===== src/rtl/uart_pkg.sv =====
`timescale 1ns/1ps
// Shared UART definitions: bit-timing constants and the receiver state encoding,
// used by both the receiver and the transmitter.
package uart_pkg;

    localparam int CLK_DIV    = 41;   // 12.5 MHz / (19200 x 16)
    localparam int OVERSAMPLE = 16;
    localparam int DATA_BITS  = 8;

    localparam int TICK_W = $clog2(OVERSAMPLE);

    // Tick-count values that mark the middle of the start bit and the end of a full bit.
    localparam logic [TICK_W-1:0] MID_TICK  = TICK_W'(OVERSAMPLE / 2 - 1);
    localparam logic [TICK_W-1:0] LAST_TICK = TICK_W'(OVERSAMPLE - 1);

    typedef enum logic [2:0] {
        RX_IDLE,
        RX_START,
        RX_DATA,
        RX_STOP,
        RX_WAIT_HIGH
    } rx_state_t;

endpackage


===== src/rtl/baud_tick_gen.sv =====
`timescale 1ns/1ps
// Free-running divider producing a one-cycle tick every DIV clocks;
// shared by the UART receiver and transmitter.
module baud_tick_gen #(
    parameter int DIV = uart_pkg::CLK_DIV
) (
    input  logic clk,
    input  logic reset,
    output logic tick
);

    localparam int CNT_W = (DIV > 1) ? $clog2(DIV) : 1;
    localparam logic [CNT_W-1:0] CNT_LAST = CNT_W'(DIV - 1);

    logic [CNT_W-1:0] count;

    // NOTE: state registers use non-blocking assignments so every flop samples pre-edge values.
    always_ff @(posedge clk) begin
        if (reset) begin
            count <= '0;
        end else if (count == CNT_LAST) begin
            count <= '0;
        end else begin
            count <= count + CNT_W'(1);
        end
    end

    assign tick = (count == CNT_LAST);

endmodule


===== src/rtl/uart_byte_receiver.sv =====
`timescale 1ns/1ps
// 16x oversampling UART receiver: 2-flop synchronizer, framing FSM and shift register,
// reporting each good byte with rx_done and each low stop bit with frame_error.
module uart_byte_receiver
    import uart_pkg::*;
#(
    parameter int CLK_DIV   = uart_pkg::CLK_DIV,
    parameter int DATA_BITS = uart_pkg::DATA_BITS
) (
    input  logic                 clk,
    input  logic                 reset,
    input  logic                 rx,
    output logic [DATA_BITS-1:0] rx_data,
    output logic                 rx_done,
    output logic                 frame_error,
    output logic                 busy
);

    localparam int BIT_W = (DATA_BITS > 1) ? $clog2(DATA_BITS) : 1;
    localparam logic [BIT_W-1:0] BIT_LAST = BIT_W'(DATA_BITS - 1);

    logic                 tick;
    logic                 rx_meta;
    logic                 rx_s;

    rx_state_t            state,      state_next;
    logic [TICK_W-1:0]    tick_cnt,   tick_next;
    logic [BIT_W-1:0]     bit_cnt,    bit_next;
    logic [DATA_BITS-1:0] shift_reg,  shift_next;
    logic                 done_next;
    logic                 err_next;

    baud_tick_gen #(
        .DIV (CLK_DIV)
    ) u_tick (
        .clk   (clk),
        .reset (reset),
        .tick  (tick)
    );

    // Synchronizer resets to the idle-high line level so reset never looks like a start bit.
    always_ff @(posedge clk) begin
        if (reset) begin
            rx_meta <= 1'b1;
            rx_s    <= 1'b1;
        end else begin
            rx_meta <= rx;
            rx_s    <= rx_meta;
        end
    end

    // NOTE: every output of this block gets a default first, so no path can infer a latch.
    always_comb begin
        state_next = state;
        tick_next  = tick_cnt;
        bit_next   = bit_cnt;
        shift_next = shift_reg;
        done_next  = 1'b0;
        err_next   = 1'b0;

        if (tick) begin
            case (state)
                RX_IDLE: begin
                    if (!rx_s) begin
                        state_next = RX_START;
                        tick_next  = '0;
                    end
                end

                RX_START: begin
                    if (tick_cnt == MID_TICK) begin
                        if (!rx_s) begin
                            state_next = RX_DATA;
                            tick_next  = '0;
                            bit_next   = '0;
                        end else begin
                            state_next = RX_IDLE;
                        end
                    end else begin
                        tick_next = tick_cnt + TICK_W'(1);
                    end
                end

                RX_DATA: begin
                    if (tick_cnt == LAST_TICK) begin
                        tick_next  = '0;
                        shift_next = {rx_s, shift_reg[DATA_BITS-1:1]};
                        if (bit_cnt == BIT_LAST) begin
                            state_next = RX_STOP;
                            bit_next   = '0;
                        end else begin
                            bit_next = bit_cnt + BIT_W'(1);
                        end
                    end else begin
                        tick_next = tick_cnt + TICK_W'(1);
                    end
                end

                RX_STOP: begin
                    if (tick_cnt == LAST_TICK) begin
                        tick_next = '0;
                        if (rx_s) begin
                            done_next  = 1'b1;
                            state_next = RX_IDLE;
                        end else begin
                            err_next   = 1'b1;
                            state_next = RX_WAIT_HIGH;
                        end
                    end else begin
                        tick_next = tick_cnt + TICK_W'(1);
                    end
                end

                // A held-low break stays here, so it reports only one frame_error.
                RX_WAIT_HIGH: begin
                    if (rx_s) begin
                        state_next = RX_IDLE;
                    end
                end

                default: begin
                    state_next = RX_IDLE;
                end
            endcase
        end
    end

    // NOTE: the shift register is an ordinary datapath register, so it is reset like the FSM state.
    always_ff @(posedge clk) begin
        if (reset) begin
            state       <= RX_IDLE;
            tick_cnt    <= '0;
            bit_cnt     <= '0;
            shift_reg   <= '0;
            rx_data     <= '0;
            rx_done     <= 1'b0;
            frame_error <= 1'b0;
        end else begin
            state       <= state_next;
            tick_cnt    <= tick_next;
            bit_cnt     <= bit_next;
            shift_reg   <= shift_next;
            rx_done     <= done_next;
            frame_error <= err_next;
            // rx_data and rx_done change on the same edge, so the byte is valid while rx_done is high.
            if (done_next) begin
                rx_data <= shift_reg;
            end
        end
    end

    assign busy = (state != RX_IDLE);

endmodule


===== config.mk =====
export PLATFORM = ihp-sg13g2
export DESIGN_NAME = uart_byte_receiver
export DESIGN_NICKNAME = d
export VERILOG_FILES = /design/src/rtl/uart_pkg.sv /design/src/rtl/baud_tick_gen.sv /design/src/rtl/uart_byte_receiver.sv
export SDC_FILE = /design/constraint.sdc
export NUM_CORES = 1
export LEC_CHECK = 0
export ABC_CLOCK_PERIOD_IN_PS = 1390
export CORE_MARGIN = 22
export CORE_UTILIZATION = 55
export CTS_CLUSTER_DIAMETER = 60
export DETAILED_ROUTE_END_ITERATION = 8
export DONT_BUFFER_PORTS = 1
export PLACE_DENSITY = 0.81
export SLEW_MARGIN = 30
export SYNTH_ARGS = -nofsm -noshare
export SYNTH_HDL_FRONTEND = slang
export SYNTH_SLANG_ARGS = --single-unit

===== constraint.sdc =====
create_clock -name clk -period 1.39 [get_ports clk]
set_input_delay 0.0695 -clock clk [delete_from_list [all_inputs] [get_ports clk]]
set_output_delay 0.0695 -clock clk [all_outputs]
set_load 0.1 [all_outputs]

==> impl_metrics.tcl, run 1 <==
set metrics [dict create \
    p_leak_nw 141 \
    die_h_um 122 \
    netlist_instances 182 \
    power_density_nw_per_um2 505 \
    n_antenna_cell 0 \
    nWellTaps 0 \
    synth_area_sq_um 3300 \
    clockBufferDepth 2 \
    row_count 20 \
    overflow 0 \
    max_cap_violations 0 \
    peakVddDrop_v 0.00422 \
    tritoncts "done" \
    dr.pass1.iters 4 \
    antenna_found_initial 0 \
    grt_pass1_vias 1371 \
    grt_pass1_wl_mm 7.87 \
    syn_to_final_growth_pct 16.2 \
    dr_total_vias 1347 \
    fin_skew_ns 0.00599 \
    synth.distinct_cells 32 \
    gp_congestion 0.467 \
    cp_slowest_cell "dfrbpq_1" \
    swShare_pct 14.2 \
    initial_core_util_pct 56.6 \
    r2r_slack_ns 0.12 \
    cts_buffers 9 \
    drc 0 \
    synth_area_leaders "dfrbpq_1 53%, mux2_1 9.9%, nor2b_1 5.5%" \
    r2r_cells 6 \
    ys_ff_latch 36 \
    hold_path_class "flop to flop" \
    synth_top_cell_by_area "dfrbpq_1" \
    fin_area_sq_um 3840 \
    antenna_left 0 \
    worstPathCellList "and3_1, nand4_1, buf_1, nor3_1, nand4_1, a21oi_1" \
    internal-power_w 0.00166 \
    nets 247 \
    relSlewSlack_pct 83.1 \
    status "complete, no violations" \
    post-route-min-period_ns 1.27 \
    cp_slowest_stage_delay_ns 0.24 \
    switchingPower_w 0.000275 \
    final_cell_mix "36 x dfrbpq_1, 36 x tiehi, 22 x nor2_1, 20 x nor2b_1" \
    rsz0062_at_grt "false" \
    cp-startpoint "tick_cnt[0]$_SDFFE_PP0P_" \
    drv_slew 0 \
    drv_fanout 0 \
    cp.arrival_ns 1.37 \
    seq_area_frac_synth_pct 53.4 \
    fin_tns_setup_ns 0 \
    nFillCells 296 \
    wl_per_cell_um 19.7 \
    synth_top_area_share_pct 53.4 \
    clock-sinks 36 \
    via_per_inst 5.48 \
    p_seq_share_pct 72.8 \
    core_area_sq_um 5840 \
    crit_top_cell "nand4_1" \
    finalCritPeriodShare_pct 91.7 \
    path_max_fanout 7 \
    io_buffers 0 \
    worstMarginPinSlew_ns 0.423 \
    clock_power_share_pct 25.1 \
    yosysWarnings 1 \
    root_buffer "buf_4" \
    pin_count 14 \
    required_ns 1.49 \
    cp-endpoint "bit_cnt[1]$_SDFFE_PP0P_" \
    die_area_sq_um 14800 \
    cts.clk_slew.worst_paths_ns 0.04 \
    drive_above_1_share_pct 7.32 \
    htree_levels 3 \
    wl_mm 4.84 \
    seq_area_sq_um 1760 \
    dp_hpwl_mm 3.38 \
    timing.rr.start "tick_cnt[0]$_SDFFE_PP0P_" \
    max_freq_mhz 785 \
    grt_max_degree 33 \
    whs_path_depth 1 \
    die_w_um 122 \
    avgSynthCellArea_sq_um 18.2 \
    multiInputGateArea_sq_um 1410 \
    postCtsSetupBuffers 0 \
    setup_viol 0 \
    pwr-share-comb_pct 2.1 \
    insertion_delay_ns 0.22 \
    cp-end-kind "flop" \
    grt_use_total_pct 4.98 \
    dr.first_iter.drc_count 61 \
    start_kind "flop" \
    placed_area_sq_um 3600 \
    path_class "flop to flop" \
    hold_viol_final 0 \
    reg2reg_to "bit_cnt[1]$_SDFFE_PP0P_" \
]
==> critical path, delay by kind of cell, from the launching register on <==
kind | cells | cell delay (ns)
AO/OA/AOI/OAI | 1 | 0.09
buffers and inverters | 1 | 0.14
flip-flops | 1 | 0.24
AND/OR/NAND/NOR | 4 | 0.68
==> final cells by class <==
cell class,count,share of cell area (%)
clock buffer,9,3.40
clock inverter,4,0.567
inverter,7,0.992
multi-input combinational,129,36.7
sequential,36,45.9
tie,36,6.81
timing repair buffer,25,5.62
==> metal layers <==
| layer | global-route usage [%] | wire length [um] | up-vias |
|---|---|---|---|
| Metal1 | - | - | 735 |
| Metal2 | 13.3 | 2630 | 598 |
| Metal3 | 7.42 | 2130 | 12 |
| Metal4 | 0 | 74 | 2 |
| Metal5 | 0 | 9 | - |
==> logic make-up after synthesis <==
logic type / share of synthesized area [%]
multiplexers: 9.88
flip-flops: 53.4
AO/OA/AOI/OAI: 6.04
XOR/XNOR: 3.08
AND/OR/NAND/NOR: 23.6
buffers and inverters: 3.79
other: 0.220
==> timing repair <==
item                                    in CTS  in global routing
hold endpoints to repair                    32                  0
endpoints found under the setup margin       0                  1
hold buffers                                 3                  0
gates resized for setup                      0                  1
==> stage by stage <==
stage | utilization, % | std cells | worst slack, ns | power (W) | hold slack, ns
after global placement | 61.6 | 225 | 0.154 | 0.00145 | 0.137
after global routing | 65.7 | 246 | 0.0144 | 0.00200 | 0.296
after detailed placement | 61.6 | 225 | 0.139 | 0.00145 | 0.138
after floorplan | - | 217 | 0.0659 | 0.00145 | 0.175
final | 65.7 | 246 | 0.116 | 0.00194 | 0.290
after CTS | 65.1 | 241 | 0.0566 | 0.00195 | 0.290
==> worst min path at each step <==
stage / from / to / slack [ns]
2_1_floorplan: rx / rx_meta$_SDFF_PP1_ / 0.17
3_3_place_gp: reset / u_tick.count[2]$_SDFF_PP0_ / 0.14
3_5_place_dp: reset / u_tick.count[2]$_SDFF_PP0_ / 0.14
4_1_cts: rx_meta$_SDFF_PP1_ / rx_s$_SDFF_PP1_ / 0.29
5_1_grt: rx / rx_meta$_SDFF_PP1_ / 0.30
6_report: rx_meta$_SDFF_PP1_ / rx_s$_SDFF_PP1_ / 0.29
==> power groups by stage <==
stage	Combinational, W	Clock (W)	Sequential [W]
detailed placement	0.0000233	0	0.00143
floorplan	0.0000287	0	0.00143
CTS	0.0000365	0.000507	0.00141
finish	0.0000416	0.000486	0.00141
global route	0.0000481	0.000543	0.00141
global placement	0.0000233	0	0.00143
==> synthesized netlist by cell type (all sizes together) <==
cell type and number:
dfrbpq 36, nor2 22, nor2b 22, mux2 18, a21oi 10, buf 9, inv 7, nand2b 7
nand4 7, nor3 5, o21ai 5, nand3 4, or2 4, xor2 4, and2 3, xnor2 3
a221oi 2, a22oi 2, nand2 2, nand3b 2, nor4 2, or3 2, a21o 1, and3 1
and4 1, tiehi 1
No activity file was read; power rests on OpenSTA's default activity.
==> run 2, diff against run 1 <==
Settings changed: PLACE_DENSITY 0.81 to 0.79.
==> run 2 against run 1 <==
Global-route usage increased by 0.23 points. Cell count stayed put. Flip-flop and latch count unchanged. Combinational power down 3%. Clock skew is 0.0017 ns lower. Maximum frequency is 1.7% lower. Die area unchanged. Routed wire length increased by 6.8%. Critical path type unchanged. Largest cell class unchanged. Largest power group unchanged.
==> impl_metrics.tcl, run 2 (synthesis results as in run 1) <==
set metrics [dict create \
    status "complete, no violations" \
    core_area_sq_um 5840 \
    die_area_sq_um 14800 \
    clock-sinks 36 \
    drive_above_1_share_pct 6.91 \
    grt_pass1_vias 1409 \
    rsz0062_at_grt "false" \
    fin_skew_ns 0.00433 \
    swShare_pct 13.9 \
    power_density_nw_per_um2 503 \
    grt_max_degree 33 \
    dr.pass1.iters 4 \
    antenna_left 0 \
    required_ns 1.48 \
    pwr-share-comb_pct 2.1 \
    drv_slew 0 \
    seq_area_sq_um 1760 \
    wl_mm 5.17 \
    path_class "flop to flop" \
    htree_levels 3 \
    postCtsSetupBuffers 0 \
    cp-end-kind "flop" \
    wl_metal2_mm 3.00 \
    cp_num_cells 6 \
    nets 247 \
    io_buffers 0 \
    cp_slowest_cell "dfrbpq_1" \
    via_per_inst 5.48 \
    clockBufferDepth 2 \
    post-route-min-period_ns 1.30 \
    nFillCells 293 \
    initial_core_util_pct 56.6 \
    drc 0 \
    final_cell_mix "36 x dfrbpq_1, 36 x tiehi, 22 x nor2_1, 21 x buf_1, 20 x nor2b_1" \
    syn_to_final_growth_pct 16.0 \
    fin_cells 246 \
    cp_top_family "simple AND/OR/NAND/NOR gates" \
    start_kind "flop" \
    clock_power_share_pct 24.8 \
    max_freq_mhz 771 \
    p_seq_share_pct 73.1 \
    multiInputGateArea_sq_um 1420 \
    pin_count 14 \
    wl_metal4_um 137 \
    setup_viol 0 \
    placed_cells 226 \
    cp_slowest_stage_delay_ns 0.24 \
    crit_buf_inv 1 \
    gp_congestion 0.462 \
    row_count 20 \
    die_w_um 122 \
    grt_use_total_pct 5.21 \
    wl_metal3_mm 2.04 \
    dp_hpwl_mm 3.73 \
    dr_total_vias 1349 \
    peakVddDrop_v 0.00458 \
    grt_pass1_wl_mm 8.36 \
    insertion_delay_ns 0.22 \
    fin_tns_setup_ns 0 \
    r2r_cells 6 \
    n_antenna_cell 0 \
    die_h_um 122 \
    wl_per_cell_um 21.0 \
    root_buffer "buf_4" \
    worstPathCellList "and3_1, nand4_1, buf_1, or3_2, or3_1, a21oi_1" \
    p_leak_nw 141 \
    switchingPower_w 0.000267 \
    tritoncts "done" \
    whs_path_depth 2 \
    max_cap_violations 0 \
    internal-power_w 0.00166 \
    drv_fanout 0 \
    cts_buffers 9 \
    dr.first_iter.drc_count 54 \
    power.total_w 0.00193 \
    finalCritPeriodShare_pct 93.3 \
    nWellTaps 0 \
    cts.clk_slew.worst_paths_ns 0.04 \
    antenna_found_initial 0 \
    cp.arrival_ns 1.38 \
    path_max_fanout 7 \
    worstMarginPinSlew_ns 0.430 \
    hold_path_class "input pin to flop" \
    hold_viol_final 0 \
    relSlewSlack_pct 82.9 \
    overflow 0 \
]
-- run 2: cell types whose count changed in the layout (fill, tap and decap cells not counted), sizes merged --
cell	before	now
dlygate4sd3	3	2
buf	31	32
-- run 2: metal layers --
layer   vias to the layer above  global-route usage [%]  part of all wire (%)
Metal1                      739                       -                     -
Metal2                      584                    14.8                    58
Metal3                       26                    7.08                    39
Metal4                        0                       0                   2.6
Metal5                        -                       0                     0
-- run 2: final cells by class --
class	instances	share of cell area [%]
clock inverters	4	0.568
clock buffers	9	3.41
multi-input cells	129	36.9
inverters	7	0.994
repair buffers	25	5.30
tie cells	36	6.81
flip-flops and latches	36	46.0
-- run 2: power groups by stage --
| stage | clock network (W) | registers, W | logic (W) |
|---|---|---|---|
| final | 0.000478 | 0.00141 | 0.0000404 |
| after global routing | 0.000531 | 0.00141 | 0.0000466 |
| after CTS | 0.000490 | 0.00141 | 0.0000352 |
| after detailed placement | 0 | 0.00143 | 0.0000239 |
| after global placement | 0 | 0.00143 | 0.0000234 |
| after floorplan | 0 | 0.00143 | 0.0000287 |
-- run 2: path summary, 6_finish.rpt --
| check | to | startpoint | slack [ns] |
|---|---|---|---|
| max reg2reg | state[1]$_SDFFE_PP0P_ | tick_cnt[0]$_SDFFE_PP0P_ | 0.09 |
| max | state[1]$_SDFFE_PP0P_ | tick_cnt[0]$_SDFFE_PP0P_ | 0.09 |
| min reg2reg | rx_s$_SDFF_PP1_ | rx_meta$_SDFF_PP1_ | 0.29 |
| min | u_tick.count[3]$_SDFF_PP0_ | reset | 0.03 |
-- run 2: per-stage QoR --
stage	util, %	area [sq um]	hold slack [ns]	setup WS (ns)
global route	65.6	3830	0.0336	0.00134
detailed placement	61.7	3600	0.139	0.0674
CTS	64.8	3790	0.0257	0.0271
global placement	61.7	3600	0.138	0.130
floorplan	-	3560	0.175	0.0659
finish	65.6	3830	0.0277	0.0936
-- run 2: timing repair --
action | 4_1_cts | 5_1_grt
hold buffers | 2 | 0
setup endpoints to repair | 0 | 2
resized for setup | 0 | 2
endpoints found under the hold margin | 32 | 0
==> run 3, diff against run 2 <==
Settings changed: CAP_MARGIN set to 5, CTS_BUF_LIST set to sg13g2_buf_8.
==> run 3 against run 2 <==
Highest routed layer unchanged. Worst setup slack lost 0.0012 ns. Total power grew 15%. Cell count grew 0.41%. Hold slack got worse by 0.017 ns. Critical path type unchanged. Clock power is 59% higher. Routed wire length fell by 1.3%. Global-route usage rose by 0.057 points. Sequential power about the same. Core utilization rose by 1.6 points. First-iteration DRC count decreased by 30%. Register-to-register slack about the same.
==> impl_metrics.tcl, run 3 (synthesis results as in run 1) <==
set metrics [dict create \
    power_density_nw_per_um2 564 \
    required_ns 1.43 \
    drc 0 \
    max_freq_mhz 771 \
    cp-end-kind "flop" \
    timing.rr.start "tick_cnt[0]$_SDFFE_PP0P_" \
    relSlewSlack_pct 82.9 \
    die_area_sq_um 14800 \
    dr.first_iter.drc_count 38 \
    cp.arrival_ns 1.34 \
    cts.clk_slew.worst_paths_ns 0.03 \
    tritoncts "done" \
    pin_count 14 \
    drv_fanout 0 \
    n_antenna_cell 0 \
    cp_slowest_stage_delay_ns 0.24 \
    fin_cells 247 \
    gp_congestion 0.462 \
    start_kind "flop" \
    wl_per_cell_um 20.7 \
    wl_mm 5.11 \
    status "complete, no violations" \
    hold_path_class "input pin to flop" \
    drv_slew 0 \
    dp_hpwl_mm 3.73 \
    cp_slowest_cell "dfrbpq_1" \
    die_w_um 122 \
    hold_viol_final 0 \
    nWellTaps 0 \
    final_cell_mix "36 x dfrbpq_1, 36 x tiehi, 22 x nor2_1, 22 x buf_1, 20 x nor2b_1" \
    hp-start "reset" \
    syn_to_final_growth_pct 18.9 \
    drive_above_1_share_pct 6.48 \
    io_buffers 0 \
    peakVddDrop_v 0.00419 \
    initial_core_util_pct 56.6 \
    fin_skew_ns 0.00163 \
    row_count 20 \
    p_leak_nw 139 \
    insertion_delay_ns 0.17 \
    path_max_fanout 7 \
    dr.pass1.iters 4 \
    via_per_inst 5.49 \
    setup_viol 0 \
    fin_tns_setup_ns 0 \
    cts_buffers 9 \
    antenna_found_initial 0 \
    grt_use_total_pct 5.27 \
    postCtsSetupBuffers 0 \
    placed_cells 226 \
    htree_levels 3 \
    core_area_sq_um 5840 \
    worstMarginPinSlew_ns 0.430 \
    cp-startpoint "tick_cnt[0]$_SDFFE_PP0P_" \
    rsz0062_at_grt "false" \
    clockBufferDepth 2 \
    grt_max_degree 31 \
    finalCritPeriodShare_pct 93.4 \
    max_cap_violations 0 \
    dr_total_vias 1355 \
    grt_pass1_wl_mm 8.40 \
    overflow 0 \
    die_h_um 122 \
    grt_pass1_vias 1417 \
    path_class "flop to flop" \
    clock-sinks 36 \
    nets 248 \
    root_buffer "buf_8" \
    worstPathCellList "and3_1, nand4_1, buf_1, or3_2, or3_1, a21oi_1" \
    post-route-min-period_ns 1.30 \
    antenna_left 0 \
]
-- run 3: cell types whose count changed in the layout (fill, tap and decap cells not counted), sizes merged --
cell and delta:
dlygate4sd3 +1
-- run 3: worst paths after layout --
| check | slack [ns] | cells after the start | end |
|---|---|---|---|
| setup / recovery | 0.09 | 6 | state[1]$_SDFFE_PP0P_ |
| hold / removal | 0.01 | 1 | rx_s$_SDFF_PP1_ |
| setup reg to reg | 0.09 | 6 | state[1]$_SDFFE_PP0P_ |
| hold reg to reg | 0.28 | 1 | rx_s$_SDFF_PP1_ |
-- run 3: critical path, delay by kind of cell, from the launching register on --
kind	cells	cell delay [ns]
AOI/OAI and AO/OA	1	0.07
buffers and inverters	1	0.16
DFF	1	0.24
and+or+nand+nor	4	0.69
-- run 3: metrics by stage --
step	power (W)	util (%)	cell area [sq um]	hold WS [ns]	worst slack (ns)
floorplan	0.00145	-	3560	0.175	0.0659
global route	0.00228	67.3	3930	0.00371	0.0192
global placement	0.00145	61.7	3600	0.138	0.130
CTS	0.00222	66.0	3850	0.00113	0.0343
finish	0.00222	67.3	3930	0.0103	0.0924
detailed placement	0.00145	61.7	3600	0.139	0.0674
-- run 3: final cells by class --
type | instances | area [sq um]
timing repair buffer | 26 | 218
clock buffer | 9 | 212
clock inverter | 4 | 21.8
tie | 36 | 261
sequential | 36 | 1760
inverter | 7 | 38.1
multi-input combinational | 129 | 1420
fill | 282 | 1910
-- run 3: per-layer routing --
layer	vias up	track usage (%)	wire, um
Metal5	-	0	0
Metal4	0	0	113
Metal3	22	7.23	2040
Metal2	590	14.9	2950
Metal1	743	-	-
-- run 3: what timing repair did --
action | in CTS | in global routing
setup endpoints to repair | 0 | 2
hold buffers | 1 | 2
hold endpoints to repair | 30 | 1
gates resized for setup | 0 | 1
-- run 3: report_power, final --
part / total (W) / internal, W / switching, W
combinational: 0.0000414 / 0.0000137 / 0.0000277
sequential: 0.00142 / 0.00141 / 0.00000692
clock: 0.000758 / 0.000483 / 0.000275
